$ cat src/rtl/gate_alu.sv
// gate_alu: bitwise logic unit with a 2-entry output FIFO and valid/ready
// handshakes on both sides. Each accepted operation produces one result,
// which is visible at the buffer head on the following cycle.
// Optional feature: define GATE_ALU_CNT_EN to add the 16-bit accepted-operation
// counter on port ops. Without that macro, the port and counter are absent.
module gate_alu #(
  parameter int WIDTH = 8,
  parameter int DEPTH = 2
) (
  input  logic             clk,
  input  logic             rst_n,
  input  logic [WIDTH-1:0] x0,
  input  logic [WIDTH-1:0] x1,
  input  logic [2:0]       op,
  input  logic             in_valid,
  output logic             in_ready,
  output logic [WIDTH-1:0] z0,
  output logic             zf,
  output logic             out_valid,
  input  logic             out_ready
`ifdef GATE_ALU_CNT_EN
  ,
  output logic [15:0]      ops
`endif
);

  // The occupancy encoding is fixed, so the constants stay plain.
  localparam logic [1:0] ST_EMPTY = 2'd0;
  localparam logic [1:0] ST_ONE   = 2'd1;
  localparam logic [1:0] ST_FULL  = 2'd2;

  // The pointer and state logic below only supports a two-entry buffer.
  generate
    if (DEPTH != 2) begin : g_bad_depth
      $error("gate_alu: DEPTH must be 2");
    end
    if (WIDTH < 1 || WIDTH > 32) begin : g_bad_width
      $error("gate_alu: WIDTH must be in 1..32");
    end
  endgenerate

  logic [1:0]       state;
  logic [1:0]       next_state;
  logic [WIDTH-1:0] mem [0:1];
  logic             rd_ptr;
  logic             wr_ptr;
  logic             alive;
  logic [WIDTH-1:0] result;
  logic [WIDTH-1:0] head;
  logic             push;
  logic             pop;

  assign push      = in_valid & in_ready;
  assign pop       = out_valid & out_ready;
  assign out_valid = (state != ST_EMPTY);
  assign in_ready  = alive & (state != ST_FULL);
  assign head      = mem[rd_ptr];
  assign z0        = out_valid ? head : '0;
  assign zf        = out_valid & ~|head;

  // Compute the bitwise result for the operands offered this cycle.
  always_comb begin
    result = x0;
    case (op)
      3'd0:    result = x0 & x1;
      3'd1:    result = x0 | x1;
      3'd2:    result = x0 ^ x1;
      3'd3:    result = ~(x0 & x1);
      3'd4:    result = ~(x0 | x1);
      3'd5:    result = ~(x0 ^ x1);
      3'd6:    result = ~x0;
      default: result = x0;
    endcase
  end

  // Determine the next occupancy from this cycle's push and pop.
  always_comb begin
    next_state = state;
    case (state)
      ST_EMPTY: if (push) next_state = ST_ONE;
      ST_ONE: begin
        if (push && !pop)      next_state = ST_FULL;
        else if (pop && !push) next_state = ST_EMPTY;
      end
      ST_FULL:  if (pop) next_state = ST_ONE;
      default:  next_state = ST_EMPTY;
    endcase
  end

  // Hold in_ready low until the first edge after reset is released.
  always_ff @(posedge clk or negedge rst_n) begin
    if (!rst_n) alive <= 1'b0;
    else        alive <= 1'b1;
  end

  // Advance occupancy and the read/write pointers.
  always_ff @(posedge clk or negedge rst_n) begin
    if (!rst_n) begin
      state  <= ST_EMPTY;
      rd_ptr <= 1'b0;
      wr_ptr <= 1'b0;
    end else begin
      state <= next_state;
      if (push) wr_ptr <= ~wr_ptr;
      if (pop)  rd_ptr <= ~rd_ptr;
    end
  end

  // Store each accepted result at the write pointer. Reset clears both entries.
  always_ff @(posedge clk or negedge rst_n) begin
    if (!rst_n) begin
      mem[0] <= '0;
      mem[1] <= '0;
    end else if (push) begin
      mem[wr_ptr] <= result;
    end
  end

`ifdef GATE_ALU_CNT_EN
  // Count accepted operations. The counter wraps naturally at 16 bits.
  always_ff @(posedge clk or negedge rst_n) begin
    if (!rst_n)    ops <= 16'h0000;
    else if (push) ops <= ops + 16'h0001;
  end
`endif

endmodule
$ cat config.mk
export PLATFORM = asap7
export DESIGN_NAME = gate_alu
export DESIGN_NICKNAME = d
export VERILOG_FILES = /design/src/rtl/gate_alu.sv
export SDC_FILE = /design/constraint.sdc
export NUM_CORES = 1
export LEC_CHECK = 0
export BUFFER_PORTS_ARGS = -buffer_cell BUFx2_ASAP7_75t_R
export CELL_PAD_IN_SITES_DETAIL_PLACEMENT = 2
export CELL_PAD_IN_SITES_GLOBAL_PLACEMENT = 2
export CORE_MARGIN = 0.75
export CORE_UTILIZATION = 41
export CORNER = BC
export DETAILED_ROUTE_END_ITERATION = 8
export HOLD_SLACK_MARGIN = 8.0
export PLACE_DENSITY_LB_ADDON = 0.2
export SYNTH_ARGS = -nofsm -noshare
export SYNTH_HDL_FRONTEND = slang
export SYNTH_SLANG_ARGS = --single-unit
$ cat constraint.sdc
# times in ps, capacitances in fF
create_clock -name clk -period 371 [get_ports clk]
set_clock_uncertainty 5 [all_clocks]
set_input_delay 18.55 -clock clk [delete_from_list [all_inputs] [get_ports clk]]
set_output_delay 18.55 -clock clk [all_outputs]
set_load 2 [all_outputs]
; After elaboration in Yosys (flattened, before gate mapping)
; Index checks and enable logic that the tools add are counted.
[totals]
output_inout_bits = 11
wordCells = 60
input_bits = 23
reg_bits = 21
[classes]
n_reduce_logical = 11
mux = 13
bitwise_logic = 15
order_cmp = 3
n_eq_ne = 12
[op_table]
columns = cell, count
row1 = 8-bit case mux with 7 select lines, 1
row2 = 8-bit two-way mux, 5
row3 = 8-bit NOT, 4
row4 = 16-bit bitwise mux, 1
row5 = 3-bit equality test (second input constant), 3
row6 = 8-bit AND, 1
row7 = 8-bit demux with 1-bit select, 1
row8 = 2-bit two-way mux, 4
row9 = 8-bit bitwise OR, 1
row10 = 8-bit OR reduction, 1
row11 = 8-bit XOR, 1
row12 = 3-bit by 2-bit equality test with 1-bit output (second input constant), 2
row13 = 2-bit != test (second input constant), 3
row14 = 2-bit case mux with 3 select lines, 1
row15 = 1-bit AND, 4
row16 = 2-bit >= comparator (second input constant), 2
row17 = 1-bit NOT with 2-bit output, 2
row18 = 3-bit by 1-bit equality test with 1-bit output (second input constant), 1
row19 = 1-bit logical AND, 3
row20 = 1-bit logical NOT, 3
row21 = 3-bit logical NOT, 1
row22 = 3-bit != test (second input constant), 1
row23 = 3-bit AND reduction, 1
row24 = 2-bit by 1-bit equality test with 1-bit output (second input constant), 1
row25 = 5 further kinds, 6

; Longest topological paths before layout
; Gate-level depths: netlist of the first run.
[depth]
depth_word = 8
mapped_depth = 6
ltp_nobuf = 4

; Worst setup path before layout of the first run
; OpenSTA, ideal clock, no wires.
[synth_timing]
path_kind = register to register
startpoint = reg state[1]
endpoint = reg mem[14] in the netlist's numbering
setup_slack_ps = 193.6
required_ps = 351.3
t_arrival_ps = 157.7
synth_period_minus_slack_ps = 177.4
setup_time_ps = 14.7
path_stages_with_launch = 6
cell_sequence = DFFASRHQNx1 > INVx4 > AO211x2 > BUFx6f > OA21x2 > AO31x2
[synth_via]
elab_chain_len = 3
[synth_rtl]
columns = item, line
row1 = from (decl), 42  ; logic [1:0] state;
row2 = from (signal assigned), 103  ; state <= next_state;
row3 = 2-bit != test, 56  ; assign in_ready = alive & (state != ST_FULL);
row4 = 1-bit AND, 56
row5 = 1-bit AND, 53  ; assign push = in_valid & in_ready;
row6 = "to (signal, indexed assignment)", 115  ; mem[wr_ptr] <= result;
row7 = to (decl), 44  ; logic [WIDTH-1:0] mem [0:1];
; Every way passes these cells.
; A chain may end at the register's enable or synchronous reset.

; Worst setup path in the final report of the first run
[layout_timing]
startpoint = reg rd_ptr
endpoint = out zf
[layout_via]
elab_chain_len = 7
[layout_rtl]
columns = item, line
row1 = from (decl), 45  ; logic rd_ptr;
row2 = from (signal assigned), 105  ; if (pop) rd_ptr <= ~rd_ptr;
row3 = 1-bit NOT with 2-bit output (implied by the code), 57  ; assign head = mem[rd_ptr];
row4 = 8-bit two-way mux (implied by the code) (3 in series), 57
row5 = 8-bit OR reduction, 59  ; assign zf = out_valid & ~|head;
row6 = 1-bit logical NOT, 59
row7 = 1-bit AND, 59
row8 = to (decl), 18  ; output logic zf,
; Every way passes these cells. The select of a mux whose other input is x is not followed.

==> results of run 1 <==
[power by group through the flow]
stage	sequential (W)	clock, W	combinational [W]
after floorplan	0.000166	0	0.000249
after global routing	0.000195	0.0000427	0.000277
final	0.000190	0.0000398	0.000264
after detailed placement	0.000194	0	0.000264
after global placement	0.000194	0	0.000260
after CTS	0.000191	0.0000400	0.000266
[final timing paths]
path | slack [ps] | cells past startpoint | end
max | 116 | 5 | zf
min | 15 | 4 | mem[12]
max reg2reg | 178 | 4 | mem[5]
min reg2reg | 53 | 3 | mem[14]
max in group asynchronous | 325 | 4 | state[1]
min in group clk | 15 | 3 | mem[13]
[metrics by stage]
stage               area [µm²]  setup slack [ps]  hold slack (ps)  instances  utilization, %
floorplan                 29.8               194            -3.35        238               -
global placement          32.7               158             23.5        319            48.2
detailed placement        32.7               156             24.5        319            48.2
CTS                       33.4               115             16.0        329            49.3
global route              33.4               106             15.6        329            49.3
finish                    33.4               116             14.7        329            49.3
[final cells by class]
| cell class | count | area (µm²) |
|---|---|---|
| flip-flops and latches | 21 | 7.96 |
| fillers | 464 | 34.4 |
| tie cells | 22 | 0.962 |
| inverters | 31 | 1.41 |
| multi-input cells | 152 | 18.2 |
| clock buffers | 4 | 0.292 |
| repair buffers | 39 | 2.84 |
| well taps | 60 | 1.75 |
[sequential cells by signal, indices dropped and copies added, names as in the netlist]
name    cells
state       2
alive       1
wr_ptr      1
rd_ptr      1
mem        16
[routing by layer]
metal | share of wire (%) | wire, µm | GRT usage (%) | vias up
M3 | 50 | 278 | 15.1 | 73
M5 | 2.2 | 12 | 2.03 | 0
M6 | 0 | 0 | 0 | 0
M7 | 0 | 0 | 0 | -
M2 | 42 | 235 | 16.4 | 1116
M4 | 4.7 | 26 | 0.993 | 11
M1 | - | - | - | 849
[Yosys cell counts (2+ instances only)]
master / instances / area [µm²]
INVx1: 29 / 1.27
OA211x2: 24 / 2.80
DFFASRHQNx1: 21 / 7.96
AO21x1: 19 / 1.66
OA21x2: 18 / 1.84
AO31x2: 16 / 3.73
OR2x2: 16 / 1.40
NAND2x1: 9 / 0.787
MAJx2: 8 / 1.05
NAND3x1: 8 / 1.28
NOR2x1: 8 / 0.700
OR3x1: 8 / 0.700
BUFx3: 4 / 0.350
AND2x2: 3 / 0.262
BUFx2: 3 / 0.219
BUFx6f: 3 / 0.437
AND3x1: 2 / 0.175
AND4x1: 2 / 0.204
AND5x1: 2 / 0.233
AOI21x1: 2 / 0.233
NOR2x2: 2 / 0.292
XNOR2x2: 2 / 0.321
[kinds of logic (layout without fill, tap and decap cells)]
family	Yosys count	in the layout	synth area share, %
compound gates	81	81	37.0
simple gates	61	61	21.3
buf+inv	43	74	9.20
flops	21	21	27.6
fa+ha+maj	8	8	3.64
xor+xnor	2	2	1.11
other cells	1	22	0.152
[critical path, stage by stage, from the launching register on]
cell and delay, ps:
DFFASRHQNx1 88, AND2x2 33, AO21x1 19, OA211x2 28, OA21x2 13, BUFx2 15
==> impl_metrics.env, run 1 <==
export IMPL_dp_final_hpwl_um=442
export IMPL_routed_via_density=6.23
export IMPL_drc_errors=0
export IMPL_hold_buffers=6
export IMPL_wl_per_cell_um=1.68
export IMPL_maxCapViolations=0
export IMPL_diodes=0
export IMPL_pwr_share_seq_pct=38.5
export IMPL_outcome="finished, final reports clean"
export IMPL_clkPwrFrac_pct=8.1
export IMPL_switching_share_pct=38.4
export IMPL_slew_headroom_pct=54.8
export IMPL_tightest_slew_ps=145
export IMPL_startpoint_type="flop"
export IMPL_ioPinCount=34
export IMPL_r2r_start="state[1]"
export IMPL_clock_sinks=21
export IMPL_hold_violations=0
export IMPL_synth_async_reset_ratio_pct=100
export IMPL_portBuffers=33
export IMPL_ys_types=30
export IMPL_netlist_area_um2=28.8
export IMPL_grt_overflow_total=0
export IMPL_cts_root_buf="BUFx2"
export IMPL_required_ps=347
export IMPL_mostFrequentLayoutCell="BUFx2"
export IMPL_clkTransAtPathRegs_ps=27
export IMPL_rows=30
export IMPL_worstSetupPathType="reg -> out"
export IMPL_crit_fanout=19
export IMPL_post_cts_resized=0
export IMPL_yosysSeqAreaShare_pct=27.6
export IMPL_min_period_ps=255
export IMPL_die_area_um2=97.7
export IMPL_vdd_drop_max_mv=2.91
export IMPL_postCtsSetupRepairBufs=0
export IMPL_drive_above_1_share_pct=50.2
export IMPL_syn_inst=217
export IMPL_tns_ps=0
export IMPL_worstSetupStartpoint="rd_ptr"
export IMPL_setup_viol_count_final=0
export IMPL_vias=2049
export IMPL_layout_common_cells="43 x BUFx2, 29 x INVx1, 24 x OA211x2"
export IMPL_grt_usage_pct=7.18
export IMPL_h_tree_depth=1
export IMPL_start_util_pct=42.5
export IMPL_cp_arrival_ps=232
export IMPL_drtIter0Drc=55
export IMPL_grt_max_degree=49
export IMPL_fin_crit_sh_pct=68.8
export IMPL_p_leak_nw=16.6
export IMPL_routed_wl_um=553
export IMPL_drv_slew=0
export IMPL_clock_latency_ps=34
export IMPL_synth_ff_latch_count=21
export IMPL_cellInternalPower_w=0.000305
export IMPL_nNetsFinal=293
export IMPL_switchingPower_w=0.000190
export IMPL_power_frac_comb_pct=53.4
export IMPL_fp_dieH_um=9.89
export IMPL_synth_area_per_cell_um2=0.133
export IMPL_min_delay_path_class="in -> async"
export IMPL_power_density_mw_per_mm2=14800
export IMPL_first_global_vias=2053
export IMPL_fmaxAchievable_mhz=3920
export IMPL_end_kind="output port"
export IMPL_placeableCoreArea_um2=67.8
export IMPL_die_x_um=9.89
export IMPL_yosysWarnings=1
export IMPL_rsz0062_at_grt="no"
export IMPL_area_delta_synth_final_pct=15.8
export IMPL_finalPower_w=0.000494
export IMPL_grt_pass1_wl_um=936
export IMPL_clock_path_buffers=2
export IMPL_drt_pass1_iter_count=4
export IMPL_place_congestion=0.557
export IMPL_cts_made_buffers=3
export IMPL_postRouteAntennaNets=0
export IMPL_synth_main_ff_cell="DFFASRHQNx1"
export IMPL_cts_tree="done"
No activity file was read; power rests on OpenSTA's default activity.
==> run 2, diff against run 1 <==
--- a/config.mk
+++ b/config.mk
@@ -9,7 +9,7 @@
 export CELL_PAD_IN_SITES_DETAIL_PLACEMENT = 2
 export CELL_PAD_IN_SITES_GLOBAL_PLACEMENT = 2
 export CORE_MARGIN = 0.75
-export CORE_UTILIZATION = 41
+export CORE_UTILIZATION = 38
 export CORNER = BC
 export DETAILED_ROUTE_END_ITERATION = 8
 export HOLD_SLACK_MARGIN = 8.0
==> constraint.sdc (replaced) <==
# times in ps, capacitances in fF
create_clock -name clk -period 265 [get_ports clk]
set_clock_uncertainty 5 [all_clocks]
set_input_delay 13.25 -clock clk [delete_from_list [all_inputs] [get_ports clk]]
set_output_delay 13.25 -clock clk [all_outputs]
set_load 2 [all_outputs]
==> impl_metrics.env, run 2 (synthesized netlist as in run 1, its figures left out) <==
export IMPL_outcome="finished, final reports clean"
export IMPL_first_global_vias=2096
export IMPL_slowest_delay_ps=65
export IMPL_fp_dieH_um=10.2
export IMPL_drc_errors=0
export IMPL_dp_final_hpwl_um=447
export IMPL_clkPwrFrac_pct=8.1
export IMPL_place_congestion=0.515
export IMPL_placeableCoreArea_um2=75.1
export IMPL_power_frac_comb_pct=55.2
export IMPL_crit_fanout=10
export IMPL_switching_share_pct=38.1
export IMPL_fillers=508
export IMPL_required_ps=247
export IMPL_tightest_slew_ps=71.7
export IMPL_power_density_mw_per_mm2=20500
export IMPL_nNetsFinal=295
export IMPL_rows=32
export IMPL_grt_max_degree=29
export IMPL_pwr_share_seq_pct=36.7
export IMPL_postCtsSetupRepairBufs=0
export IMPL_hold_violations=0
export IMPL_end_kind="output port"
export IMPL_cts_root_buf="BUFx2"
export IMPL_min_delay_path_class="in -> reg"
export IMPL_r2r_start="state[1]"
export IMPL_routed_via_density=6.12
export IMPL_wl_per_cell_um=1.67
export IMPL_multi_input_area_um2=18.2
export IMPL_fmaxAchievable_mhz=4730
export IMPL_setup_viol_count_final=0
export IMPL_worstSetupStartpoint="state[0]"
export IMPL_slew_headroom_pct=77.6
export IMPL_final_util_pct=44.9
export IMPL_die_x_um=10.2
export IMPL_portBuffers=33
export IMPL_routed_wl_um=558
export IMPL_dpl_instance_area_um2=33.0
export IMPL_top_register="mem"
export IMPL_slowest_stage="DFFASRHQNx1"
export IMPL_diodes=0
export IMPL_grt_overflow_total=0
export IMPL_drt_pass1_iter_count=2
export IMPL_p_leak_nw=16.8
export IMPL_hold_buffers=6
export IMPL_fin_crit_sh_pct=79.8
export IMPL_vias=2051
export IMPL_layout_common_cells="43 x BUFx2, 29 x INVx1, 24 x OA211x2"
export IMPL_seq_area_um2=7.96
export IMPL_worstSetupPathType="reg -> out"
export IMPL_cts_made_buffers=3
export IMPL_path_cells="NAND2x1 -> OA211x2 -> OA21x2 -> BUFx2"
export IMPL_instances_no_fill=335
export IMPL_start_util_pct=38.4
export IMPL_largest_reg_flops=16
export IMPL_ioPinCount=34
export IMPL_clock_path_buffers=2
export IMPL_startpoint_type="flop"
export IMPL_post_cts_resized=0
export IMPL_switchingPower_w=0.000264
export IMPL_die_area_um2=104
export IMPL_clock_latency_ps=35
export IMPL_wl_m2_um=251
export IMPL_h_tree_depth=1
export IMPL_clkTransAtPathRegs_ps=25
export IMPL_drive_above_1_share_pct=50.6
export IMPL_hold_start="in_valid"
export IMPL_mostFrequentLayoutCell="BUFx2"
export IMPL_cts_tree="done"
export IMPL_grt_usage_pct=6.94
export IMPL_maxCapViolations=0
export IMPL_vdd_drop_max_mv=3.89
export IMPL_dp_cells=325
export IMPL_grt_pass1_wl_um=928
export IMPL_postRouteAntennaNets=0
export IMPL_clock_sinks=21
export IMPL_routed_wl_m4_um=21
export IMPL_m3RoutedLength_um=274
export IMPL_cellInternalPower_w=0.000428
export IMPL_cp_arrival_ps=193
export IMPL_rsz0062_at_grt="no"
export IMPL_drv_slew=0
export IMPL_reg_top3="mem: 16 flops, state: 2 flops"
export IMPL_tns_ps=0
export IMPL_final_area_um2=33.8
export IMPL_drtIter0Drc=33
export IMPL_area_delta_synth_final_pct=17.0
export IMPL_min_period_ps=211
## run 2: area by class of cell
| class | instances | area share [%] |
|---|---|---|
| timing repair buffer | 41 | 9.11 |
| inverter | 31 | 4.19 |
| multi-input combinational | 152 | 53.9 |
| tie | 22 | 2.85 |
| tap | 64 | 5.53 |
| sequential | 21 | 23.6 |
| clock buffer | 4 | 0.864 |
## run 2: layer usage
layer  global-route usage (%)  up-vias  share of wire [%]
M3                       14.3       52                 49
M6                          0        0                  0
M1                          -      853                  -
M2                       16.1     1134                 45
M4                       1.20       12                3.8
M7                          0        -                  0
M5                       1.88        0                2.0
## run 2: path summary, 6_finish.rpt
kind | endpoint | slack [ps] | cells past startpoint
min in group asynchronous | mem[13] | 13 | 4
setup reg to reg | mem[11] | 73 | 4
setup / recovery | zf | 54 | 4
hold reg to reg | mem[6] | 51 | 3
hold / removal | state[0] | 12 | 4
max in group asynchronous | alive | 225 | 4
## run 2: per-stage QoR
step	power, W	hold WS (ps)	setup slack [ps]
after floorplan	0.000580	-8.65	87.6
after global placement	0.000636	19.3	81.1
after detailed placement	0.000642	19.1	79.7
after CTS	0.000698	10.3	51.1
after global routing	0.000724	10.1	44.2
final	0.000692	11.6	53.5
## run 2: critical path, delay by kind of cell, from the launching register on
family | cells | cell delay [ps]
compound gates | 2 | 49
simple gates | 1 | 28
buf+inv | 1 | 15
flops | 1 | 65
## run 2: power by group through the flow
stage	combinational [W]	sequential, W	clock, W
floorplan	0.000348	0.000232	0
global placement	0.000378	0.000258	0
detailed placement	0.000383	0.000259	0
CTS	0.000386	0.000255	0.0000573
global route	0.000404	0.000259	0.0000607
finish	0.000382	0.000254	0.0000557
